File: config.mk
export PLATFORM = asap7
export DESIGN_NAME = req_gnt_rr_arbiter
export DESIGN_NICKNAME = d
export VERILOG_FILES = /design/src/rtl/req_gnt_rr_arbiter.sv
export SDC_FILE = /design/constraint.sdc
export NUM_CORES = 1
export LEC_CHECK = 0
export BUFFER_PORTS_ARGS = -buffer_cell BUFx2_ASAP7_75t_R
export CAP_MARGIN = 15
export CORE_ASPECT_RATIO = 0.75
export CORE_UTILIZATION = 55
export CORNER = TC
export DETAILED_ROUTE_END_ITERATION = 10
export PLACE_DENSITY = 0.8
export SYNTH_ARGS = -nofsm -noshare
export SYNTH_HDL_FRONTEND = slang
export SYNTH_SLANG_ARGS = --single-unit
export TNS_END_PERCENT = 1
File: constraint.sdc
# times in ps, capacitances in fF
create_clock -name clk -period 641 [get_ports clk]
set_input_delay 128.2 -clock clk [delete_from_list [all_inputs] [get_ports clk]]
set_output_delay 128.2 -clock clk [all_outputs]
set_load 2 [all_outputs]
File: src/rtl/req_gnt_rr_arbiter.sv
// rtl/req_gnt_rr_arbiter.sv - round-robin req/gnt arbiter with hold timeout and post-grant gap
// Optional SVA checks compiled when REQ_GNT_RR_ARBITER_ASSERT_EN is defined.
module req_gnt_rr_arbiter #(
  parameter int N_CH       = 4,
  parameter int MAX_HOLD   = 8,
  parameter int GAP_CYCLES = 1
) (
  input  logic                    clk,
  input  logic                    reset_n,
  input  logic [N_CH-1:0]         req,
  input  logic                    err_clr,
  output logic [N_CH-1:0]         gnt,
  output logic [$clog2(N_CH)-1:0] gnt_id,
  output logic                    busy,
  output logic [N_CH-1:0]         timeout_err
);

  localparam int IW = $clog2(N_CH);
  localparam int HW = (MAX_HOLD > 0) ? $clog2(MAX_HOLD + 1) : 1;
  localparam int GW = (GAP_CYCLES > 1) ? $clog2(GAP_CYCLES) : 1;

  typedef enum logic [1:0] {IDLE, GRANT, GAP} state_t;

  state_t          state, state_nx;
  logic [IW-1:0]   ptr, ptr_nx, id_nx, pick_idx, cand;
  logic [HW-1:0]   hold_cnt, hold_nx;
  logic [GW-1:0]   gap_cnt, gap_nx;
  logic [N_CH-1:0] gnt_nx, err_set;
  logic            pick_ok, grant_end, revoke;
  int              j;

  // Rotating priority search starting at ptr
  always_comb begin
    pick_ok  = 1'b0;
    pick_idx = '0;
    cand     = '0;
    j        = 0;
    for (int i = 0; i < N_CH; i++) begin
      j = int'(ptr) + i;
      if (j >= N_CH) j = j - N_CH;
      cand = IW'(j);
      if (!pick_ok && req[cand]) begin
        pick_ok  = 1'b1;
        pick_idx = cand;
      end
    end
  end

  always_comb begin
    state_nx  = state;
    ptr_nx    = ptr;
    hold_nx   = hold_cnt;
    gap_nx    = gap_cnt;
    gnt_nx    = gnt;
    id_nx     = gnt_id;
    err_set   = '0;
    revoke    = 1'b0;
    grant_end = 1'b0;
    case (state)
      IDLE: begin
        if (pick_ok) begin
          gnt_nx   = N_CH'(1) << pick_idx;
          id_nx    = pick_idx;
          hold_nx  = HW'(1);
          state_nx = GRANT;
        end
      end
      GRANT: begin
        revoke    = req[gnt_id] && (MAX_HOLD != 0) && (hold_cnt == HW'(MAX_HOLD));
        grant_end = !req[gnt_id] || revoke;
        if (grant_end) begin
          gnt_nx  = '0;
          id_nx   = '0;
          gap_nx  = '0;
          ptr_nx  = (gnt_id == IW'(N_CH - 1)) ? '0 : gnt_id + 1'b1;
          if (revoke) err_set[gnt_id] = 1'b1;
          state_nx = (GAP_CYCLES == 0) ? IDLE : GAP;
        end else if (hold_cnt != '1) begin
          hold_nx = hold_cnt + 1'b1;
        end
      end
      GAP: begin
        if (gap_cnt == GW'(GAP_CYCLES - 1)) state_nx = IDLE;
        else gap_nx = gap_cnt + 1'b1;
      end
      default: state_nx = IDLE;
    endcase
  end

  always_ff @(posedge clk) begin
    if (!reset_n) begin
      state       <= IDLE;
      ptr         <= '0;
      hold_cnt    <= '0;
      gap_cnt     <= '0;
      gnt         <= '0;
      gnt_id      <= '0;
      timeout_err <= '0;
    end else begin
      state       <= state_nx;
      ptr         <= ptr_nx;
      hold_cnt    <= hold_nx;
      gap_cnt     <= gap_nx;
      gnt         <= gnt_nx;
      gnt_id      <= id_nx;
      // A timeout set in the same cycle as err_clr survives the clear
      timeout_err <= (timeout_err & ~{N_CH{err_clr}}) | err_set;
    end
  end

  assign busy = (state != IDLE);

`ifdef REQ_GNT_RR_ARBITER_ASSERT_EN
  a_onehot0: assert property (@(posedge clk) disable iff (!reset_n) $onehot0(gnt))
    else $display("@%0t ns onehot0 failed", $time);

  if (GAP_CYCLES > 0) begin : g_gap_chk
    a_gap: assert property (@(posedge clk) disable iff (!reset_n)
      $fell(|gnt) |-> !(|gnt) [*GAP_CYCLES])
      else $display("@%0t ns gap failed", $time);
  end

  for (genvar i = 0; i < N_CH; i++) begin : g_ch_chk
    a_req_before_gnt: assert property (@(posedge clk) disable iff (!reset_n)
      (gnt[i] && !$past(gnt[i])) |-> $past(req[i]))
      else $display("@%0t ns req_before_gnt failed", $time);
    if (MAX_HOLD > 0) begin : g_hold_chk
      a_max_hold: assert property (@(posedge clk) disable iff (!reset_n)
        $rose(gnt[i]) |-> ##[1:MAX_HOLD] !gnt[i])
        else $display("@%0t ns max_hold failed", $time);
    end
  end
`else
`endif

endmodule

==> results by group, run 1 <==
Outcome
  • Outcome: completed

Power
  • Switch Pwr: 0.0286 mW
  • Internal power: 0.0567 mW
  • Power Density: 4850 nW/um2
  • Comb power frac: 0.305
  • Total power: 0.0853 mW
  • VDD IR-drop max: 888 uV
  • Net Sw Frac: 0.335
  • Sequential Power Share: 0.474
  • Leak: 14.8 nW
  • Clk pwr share: 0.221

Routing
  • Via Count: 1172
  • Initial drt markers: 36
  • DRC Markers: 0
  • Final ANT Viol Nets: 0
  • Aggregate routed wire length: 285 um
  • Routed length per instance: 1.68 um
  • DRT Pass-1 Iters: 2
  • Via density per instance: 6.89

Die
  • I/O pin count: 18
  • Die height: 6.63 um
  • Starting Density: 0.596
  • Die width: 8.17 um
  • Core area: 26.4 um2
  • Site Rows: 16
  • Die ar.: 54.1 um2

Global route
  • First-pass GRT wire length: 478 um
  • Grt ovf: 0
  • GRT Total Usage: 0.0702
  • Largest net degree at the start of global routing: 21
  • Vias in the first global route: 1079

Layout
  • Non-filler cells, final: 170
  • Nets: 146
  • Layout Utilization: 0.668
  • N_diodes: 0
  • Area delta synth->final: 12.1%
  • Fill cell count: 149
  • Share of post-route cells with drive strength above 1: 0.406

Synthesis
  • Most area-hungry cell type in the Yosys netlist: DFFHQNx1
  • Synth top area share: 0.334
  • Synth area leaders: DFFHQNx1 (33%), OA21x2 (5.8%), AND3x1 (5.6%), OA211x2 (5.2%), INVx1 (5.0%)
  • Synth cell count leaders: DFFHQNx1 (18), INVx1 (18), AND3x1 (10)
  • Cell Area, Synth: 15.7 um2
  • Synth cell types: 31
  • Ys async rst share: 0
  • Mean Syn Cell Area: 0.128 um2
  • Mapped Cells: 123
  • Yosys warns: 1
  • Register area share after synthesis: 0.334
  • Synthesis-stage register bit count: 18
  • Most used DFF post-synth: DFFHQNx1
  • Net Count, Synth: 130

CTS
  • Hold_buf cts: 0
  • Reg clk slew, reported paths: 34 ps
  • CTS tree: done
  • Worst skew pair latency: 47 ps
  • Post-CTS Setup Bufs: 0
  • Num Clock Sinks: 18
  • Root Driver: BUFx2
  • H-tree Lvls: 1
  • Post-CTS sizing: 0
  • CTS buffer count: 3
  • Max clock buf depth: 2

STA
  • Tcrit/Tclk final: 0.501
  • Setup TNS: 0 ps
  • Tmin final: 321 ps
  • Normalized max-slew margin: 0.771
  • Worst Tran Pin Value: 73.2 ps
  • Final Max Tran Viols: 0
  • Unrepaired setup endpoints after global routing: false
  • Final hold violation count: 0
  • Final-report setup violation count: 0
  • Worst clock skew: 3.91 ps
  • Fmax achieved: 3110 MHz

Setup path
  • Worst EP required: 513 ps
  • Critical setup path kind: register to output port
  • Crit Path Max Fanout: 7
  • CP Capture Type: output port
  • Worst R2R Path Depth: 5
  • WP data arrival: 193 ps
  • CP Launch Type: register

Hold path
  • Min-Delay Path Depth: 1
  • Worst Hold Class: register to register

Placement
  • Hpwl dp: 219 um
  • # port buffers: 17
  • Placed cells: 166
  • GPL Wtd Cong: 0.502

Flow run
  • MaxCap Viol Count: 0
==> worst max-delay path, cell delays in order, from the launching register on <==
cell      delay, ps
DFFHQNx1         86
INVx2            28
BUFx2            30
==> registers in the layout, summed over array words and instances, names as in the netlist <==
signal / flops
state: 2
hold_cnt: 4
ptr: 2
timeout_err: 4
gnt_id: 2
gnt: 4
==> power by group through the flow <==
stage / sequential, mW / clock [mW] / combinational [mW]
after floorplan: 0.0408 / 0 / 0.0229
after global placement: 0.0419 / 0 / 0.0254
after detailed placement: 0.0419 / 0 / 0.0259
after CTS: 0.0404 / 0.0188 / 0.0260
after global routing: 0.0406 / 0.0198 / 0.0271
final: 0.0404 / 0.0188 / 0.0261
==> final cells by class <==
class	count	area (um2)	area share
Clock buffer	4	0.335	0.0191
Inverter	20	0.904	0.0514
Multi-Input combinational cell	79	8.94	0.508
Sequential cell	18	5.25	0.298
Tap cell	32	0.933	0.0530
Timing Repair Buffer	17	1.24	0.0704
==> cells in the final DEF (no fill, tap or decap) <==
| master | synthesis | routed |
|---|---|---|
| AO211x2 | 2 | 2 |
| NOR2x1 | 5 | 5 |
| NOR2x2 | 1 | 1 |
| OAI22x1 | 1 | 1 |
| OA21x2 | 9 | 9 |
| AOI211x1 | 4 | 4 |
| OR4x1 | 4 | 4 |
| BUFx2 | 2 | 20 |
| INVx1 | 18 | 18 |
| DFFHQNx1 | 18 | 18 |
| AND2x4 | 2 | 2 |
| AND2x2 | 6 | 6 |
| AND5x1 | 1 | 1 |
| NAND2x1 | 6 | 6 |
| AO32x1 | 2 | 2 |
| INVx2 | 2 | 2 |
| AND4x2 | 1 | 1 |
| AND3x2 | 1 | 1 |
| AND4x1 | 6 | 6 |
| XNOR2x2 | 1 | 1 |
| AND3x1 | 10 | 10 |
| OA211x2 | 7 | 7 |
| AO21x1 | 4 | 4 |
| OA31x2 | 1 | 1 |
| OA22x2 | 1 | 1 |
| BUFx4f | 0 | 1 |
| AO31x2 | 1 | 1 |
| NAND3x1 | 1 | 1 |
| OAI21x1 | 1 | 1 |
| OR5x1 | 1 | 1 |
==> kinds of logic (layout without fill, tap and decap cells) <==
kind of cell	after synthesis	in the layout	synth area share
buf+inv	26	41	0.0966
compound gates	33	33	0.277
xor+xnor	1	1	0.0102
flops	18	18	0.334
simple gates	45	45	0.282
==> per-layer routing <==
| metal | GRT usage | wire [um] |
|---|---|---|
| M7 | 0 | 0 |
| M6 | 0 | 0 |
| M5 | 0.0236 | 11 |
| M4 | 0.0320 | 30 |
| M3 | 0.140 | 132 |
| M2 | 0.148 | 110 |
==> worst paths after layout <==
check	startpoint	end	slack [ps]
setup / recovery	gnt_id[0]$_SDFFE_PN0P_	gnt_id[0]	320
hold / removal	hold_cnt[3]$_SDFFE_PN0P_	hold_cnt[3]$_SDFFE_PN0P_	67
setup reg to reg	gnt_id[0]$_SDFFE_PN0P_	timeout_err[2]$_SDFF_PN0_	381
hold reg to reg	hold_cnt[3]$_SDFFE_PN0P_	hold_cnt[3]$_SDFFE_PN0P_	67
==> stage by stage <==
step                      hold WS, ps  instance area, um2  setup WS, ps
after global placement           65.3                17.3           306
after detailed placement         66.2                17.3           301
after floorplan                  62.0                15.7           323
after global routing             70.8                17.6           311
after CTS                        66.3                17.6           320
final                            66.9                17.6           320
Power figures use the tool's default switching activity.
==> inputs of run 2 (changes only) <==
==> constraint.sdc (replaced) <==
# times in ps, capacitances in fF
create_clock -name clk -period 320 [get_ports clk]
set_input_delay 64 -clock clk [delete_from_list [all_inputs] [get_ports clk]]
set_output_delay 64 -clock clk [all_outputs]
set_load 2 [all_outputs]
==> results by group, run 2 (synthesis results as in run 1) <==
Outcome
  • Outcome: completed

Setup path
  • Crit Path Max Fanout: 7
  • Critical setup path kind: register to register
  • Worst EP required: 355 ps
  • CP Capture Type: register
  • CP bufs+invs: 1
  • CP Launch Type: register
  • WP data arrival: 296 ps
  • Critical path, cell by cell: INVx2 -> AO211x2 -> AND3x1 -> AND4x1 -> OA21x2
  • Top delay family on crit path: flip-flops
  • CP max stage cell: DFFHQNx1
  • CP peak stage delay: 84 ps

STA
  • Final hold violation count: 0
  • Unrepaired setup endpoints after global routing: false
  • Worst Tran Pin Value: 73.3 ps
  • Final Max Tran Viols: 0
  • Tcrit/Tclk final: 0.816
  • Tmin final: 261 ps
  • Setup TNS: 0 ps
  • Normalized max-slew margin: 0.771
  • Worst clock skew: 4.34 ps
  • Fmax achieved: 3830 MHz
  • Final-report setup violation count: 0

Flow run
  • MaxCap Viol Count: 0

Power
  • Internal power: 0.114 mW
  • Leak: 14.8 nW
  • VDD IR-drop max: 2170 uV
  • Sequential Power Share: 0.476
  • Power Density: 9670 nW/um2
  • Comb power frac: 0.305
  • Net Sw Frac: 0.333
  • Switch Pwr: 0.0566 mW
  • Clk pwr share: 0.219

Die
  • Starting Density: 0.596
  • I/O pin count: 18
  • Die width: 8.17 um
  • Die ar.: 54.1 um2
  • Core area: 26.4 um2
  • Site Rows: 16
  • Die height: 6.63 um

CTS
  • Max clock buf depth: 2
  • Post-CTS sizing: 0
  • Post-CTS Setup Bufs: 0
  • H-tree Lvls: 1
  • Worst skew pair latency: 47 ps
  • CTS buffer count: 3
  • Reg clk slew, reported paths: 34 ps
  • CTS tree: done
  • Hold_buf cts: 0
  • Root Driver: BUFx2
  • Num Clock Sinks: 18

Layout
  • N_diodes: 0
  • Share of post-route cells with drive strength above 1: 0.406
  • Area delta synth->final: 12.1%
  • Commonest non-fill, non-tap cell in the layout: BUFx2
  • Nets: 146
  • Largest regs: gnt (4), hold_cnt (4), timeout_err (4)
  • Most frequent cells in the layout: BUFx2 (20), INVx1 (18), DFFHQNx1 (18)
  • Design area: 17.6 um2

Routing
  • Via density per instance: 7.08
  • Final ANT Viol Nets: 0
  • DRC Markers: 0
  • Via Count: 1203
  • Routed length per instance: 1.66 um
  • DRT Pass-1 Iters: 2
  • Initial drt markers: 11
  • Aggregate routed wire length: 282 um

Global route
  • Vias in the first global route: 1071
  • First-pass GRT wire length: 465 um
  • Grt ovf: 0
  • GRT Total Usage: 0.0677
  • Largest net degree at the start of global routing: 21

Placement
  • Hpwl dp: 213 um
  • Dpl cell area: 17.3 um2
  • # port buffers: 17
  • GPL Wtd Cong: 0.502

Hold path
  • Worst Hold Class: primary input to register
==> run 2: final cells by class <==
type                            count  area [um2]
Tap cell                           32       0.933
Clock buffer                        4       0.335
Sequential cell                    18        5.25
Inverter                           20       0.904
Timing Repair Buffer               17        1.24
Fill cell                         148        8.76
Multi-Input combinational cell     79        8.94
==> run 2: path summary, 6_finish.rpt <==
kind,depth (start not counted),startpoint,slack [ps],to
max,5,gnt_id[0]$_SDFFE_PN0P_,59,timeout_err[2]$_SDFF_PN0_
min,3,err_clr,51,timeout_err[0]$_SDFF_PN0_
max reg2reg,5,gnt_id[0]$_SDFFE_PN0P_,59,timeout_err[2]$_SDFF_PN0_
min reg2reg,1,hold_cnt[3]$_SDFFE_PN0P_,67,hold_cnt[3]$_SDFFE_PN0P_
==> run 2: stage by stage <==
stage,total power [mW],worst slack (ps),utilization,hold WS (ps),instances
2_1_floorplan,0.128,65.8,-,62.0,123
3_3_place_gp,0.135,48.8,0.655,65.3,166
3_5_place_dp,0.136,44.5,0.655,66.4,166
4_1_cts,0.170,60.8,0.668,51.4,170
5_1_grt,0.175,53.3,0.668,50.4,170
6_report,0.170,58.9,0.668,50.8,170
==> run 2: power groups by stage <==
stage,Sequential [mW],Combinational [mW],Clock (mW)
after detailed placement,0.0841,0.0517,0
after global routing,0.0816,0.0541,0.0394
after floorplan,0.0817,0.0459,0
final,0.0811,0.0519,0.0372
after global placement,0.0839,0.0508,0
after CTS,0.0811,0.0518,0.0374
==> run 2: worst min-delay path, cell delays in order <==
cell and delay (ps):
BUFx2 18, NOR2x1 10, OA21x2 23
==> run 2: routing by layer <==
metal  GRT usage  vias to the layer above  routed length, um
M3         0.143                       88                138
M6             0                        0                  0
M2         0.138                      639                103
M1             -                      466                  -
M5        0.0160                        0                  6
M7             0                        -                  0
M4        0.0320                       10                 33
==> inputs of run 3 (changes only) <==
--- a/config.mk
+++ b/config.mk
@@ -5,13 +5,14 @@
 export SDC_FILE = /design/constraint.sdc
 export NUM_CORES = 1
 export LEC_CHECK = 0
+export ABC_AREA = 1
 export BUFFER_PORTS_ARGS = -buffer_cell BUFx2_ASAP7_75t_R
 export CAP_MARGIN = 15
 export CORE_ASPECT_RATIO = 0.75
-export CORE_UTILIZATION = 55
+export CORE_UTILIZATION = 53
 export CORNER = TC
 export DETAILED_ROUTE_END_ITERATION = 10
-export PLACE_DENSITY = 0.8
+export PLACE_DENSITY = 0.78
 export SYNTH_ARGS = -nofsm -noshare
 export SYNTH_HDL_FRONTEND = slang
 export SYNTH_SLANG_ARGS = --single-unit
==> constraint.sdc (replaced) <==
# times in ps, capacitances in fF
create_clock -name clk -period 211 [get_ports clk]
set_input_delay 42.2 -clock clk [delete_from_list [all_inputs] [get_ports clk]]
set_output_delay 42.2 -clock clk [all_outputs]
set_load 2 [all_outputs]
==> results by group, run 3 <==
Outcome
  • Outcome: finished, violations left
  • Violated checks: negative setup slack

Setup path
  • CP Launch Type: register
  • Worst EP required: 245 ps
  • R2r setup slk: -75 ps
  • Critical setup path kind: register to register
  • Crit Path Max Fanout: 4
  • Worst setup path endpoint: gnt[0]$_SDFFE_PN0P_
  • Worst R2R Path Depth: 11
  • FF-to-FF Start: ptr[0]$_SDFFE_PN0P_
  • WP data arrival: 320 ps
  • CP Capture Type: register
  • Reg-to-reg endpoint: gnt[0]$_SDFFE_PN0P_
  • Worst Setup SP: ptr[0]$_SDFFE_PN0P_

STA
  • Tmin final: 286 ps
  • Final hold violation count: 0
  • Final-report setup violation count: 21
  • Worst Tran Pin Value: 63.6 ps
  • Fmax achieved: 3500 MHz
  • Final Max Tran Viols: 0
  • Worst clock skew: 4.16 ps
  • Slack of the critical path: -74.9 ps
  • Tcrit/Tclk final: 1.36
  • Normalized max-slew margin: 0.801
  • Hold_ws: 13.2 ps
  • Setup TNS: -950 ps
  • Unrepaired setup endpoints after global routing: true

Layout
  • Nets: 262
  • Commonest non-fill, non-tap cell in the layout: BUFx3
  • N_diodes: 0
  • Area of the multi-input gates: 15.4 um2
  • Most frequent cells in the layout: BUFx3 (37), NAND2x1 (30), INVx1 (27)
  • Largest regs: gnt (4), hold_cnt (4), timeout_err (4)
  • Register area: 5.26 um2
  • Fill cell count: 230
  • Share of post-route cells with drive strength above 1: 0.370
  • Area delta synth->final: 31.5%

Power
  • Leak: 27.3 nW
  • VDD IR-drop max: 8860 uV
  • Total power: 0.878 mW
  • Power Density: 29700 nW/um2

Die
  • Core area: 40.2 um2
  • Die width: 9.52 um
  • Die height: 7.64 um
  • Starting Density: 0.558
  • Site Rows: 20
  • I/O pin count: 18
  • Die ar.: 72.7 um2

CTS
  • Worst skew pair latency: 47 ps
  • CTS tree: done
  • Num Clock Sinks: 18
  • Max clock buf depth: 2
  • Reg clk slew, reported paths: 34 ps
  • CTS buffer count: 3
  • H-tree Lvls: 1
  • Root Driver: BUFx2
  • Hold_buf cts: 0

Global route
  • Grt ovf: 0
  • First-pass GRT wire length: 705 um
  • Largest net degree at the start of global routing: 11
  • Vias in the first global route: 1658
  • GRT Total Usage: 0.0744

Routing
  • Final ANT Viol Nets: 0
  • Via density per instance: 5.80
  • Routed length per instance: 1.38 um
  • Via Count: 1705
  • Initial drt markers: 9
  • DRT Pass-1 Iters: 4
  • Aggregate routed wire length: 406 um
  • DRC Markers: 0

Placement
  • Hpwl dp: 338 um
  • GPL Wtd Cong: 0.500
  • # port buffers: 17

Synthesis
  • Register area share after synthesis: 0.234
  • Synthesis-stage register bit count: 18
  • Synth cell count leaders: NAND2x1 (32), INVx1 (28), AOI21x1 (22), NOR2x1 (22), DFFHQNx1 (18)
  • Yosys warns: 1
  • Most area-hungry cell type in the Yosys netlist: DFFHQNx1
  • Most used DFF post-synth: DFFHQNx1
  • Net Count, Synth: 200
  • Mapped Cells: 193
  • Mean Syn Cell Area: 0.116 um2
  • Cell Area, Synth: 22.5 um2
  • Most frequent cell after synthesis: NAND2x1
  • Synth area leaders: DFFHQNx1 (23%), NAND2x1 (12%), AOI21x1 (11%), NAND3x1 (8.6%), NOR2x1 (8.6%)
  • Synth top area share: 0.234
  • Ys async rst share: 0
  • Synth cell types: 28

Hold path
  • Min-delay src: reset_n
  • Worst Hold Class: primary input to register

Flow run
  • MaxCap Viol Count: 0
-- run 3: cell count changes after synthesis, moves of 10 or more --
cell | previous run | this run
NAND2x1 | 6 | 32
AOI21x1 | 0 | 22
NOR2x1 | 5 | 22
OAI21x1 | 1 | 14
NAND3x1 | 1 | 12
INVx1 | 18 | 28
-- run 3: cell type report --
| class | instances | area share |
|---|---|---|
| multi-input cells | 137 | 0.521 |
| well taps | 40 | 0.0395 |
| flip-flops and latches | 18 | 0.178 |
| inverters | 33 | 0.0543 |
| clock buffers | 4 | 0.0113 |
| repair buffers | 62 | 0.196 |
-- run 3: worst max-delay path, cell delays in order (launching register included) --
cell      delay, ps
DFFHQNx2         81
BUFx6f           28
NAND2x1          17
NAND2x2          15
BUFx3            20
NAND2x1          20
OAI21x1          19
INVx1            16
OAI21x1          14
AOI21x1          18
NAND2x1          13
AOI21x1          12
-- run 3: per-layer routing --
metal	routed length (um)	track usage	up-vias
M7	0	0	-
M6	0	0	0
M5	4	0.00657	0
M4	36	0.0257	10
M3	195	0.149	71
M2	169	0.180	896
M1	-	-	728
-- run 3: cells by family (layout without fill, tap and decap cells) --
kind of cell | after synthesis | count (layout) | share of synthesized area
simple gates | 93 | 93 | 0.432
compound gates | 42 | 42 | 0.219
buf+inv | 38 | 99 | 0.0999
flops | 18 | 18 | 0.234
xor+xnor | 2 | 2 | 0.0156
-- run 3: how the worst min path moves through the flow --
stage / endpoint / cells after the start / slack, ps
6_report: hold_cnt[0]$_SDFFE_PN0P_ / 3 / 13
4_1_cts: hold_cnt[0]$_SDFFE_PN0P_ / 3 / 13
3_3_place_gp: hold_cnt[3]$_SDFFE_PN0P_ / 2 / 66
2_1_floorplan: hold_cnt[0]$_SDFFE_PN0P_ / 2 / 46
5_1_grt: hold_cnt[0]$_SDFFE_PN0P_ / 3 / 13
3_5_place_dp: hold_cnt[3]$_SDFFE_PN0P_ / 2 / 66
-- run 3: power by group --
part	switching [mW]	internal, mW	total [mW]
Combinational	0.374	0.284	0.657
Clock	0.0334	0.0233	0.0568
Sequential	0.0188	0.145	0.163
Total	0.426	0.452	0.878
-- run 3: what timing repair did --
item / in CTS / in global routing
endpoints found under the setup margin: 21 / 21
gates resized for setup: 15 / 1
pin swaps: 6 / 3
setup buffers: 2 / 0
-- run 3: metrics by stage --
| step | cell area [um2] | std cells | worst slack [ps] | util |
|---|---|---|---|---|
| after detailed placement | 28.3 | 288 | -82.5 | 0.704 |
| final | 29.6 | 294 | -74.9 | 0.734 |
| after global placement | 28.3 | 288 | -77.0 | 0.704 |
| after CTS | 29.5 | 294 | -75.5 | 0.733 |
| after global routing | 29.6 | 294 | -86.1 | 0.734 |
| after floorplan | 22.5 | 193 | -69.9 | - |
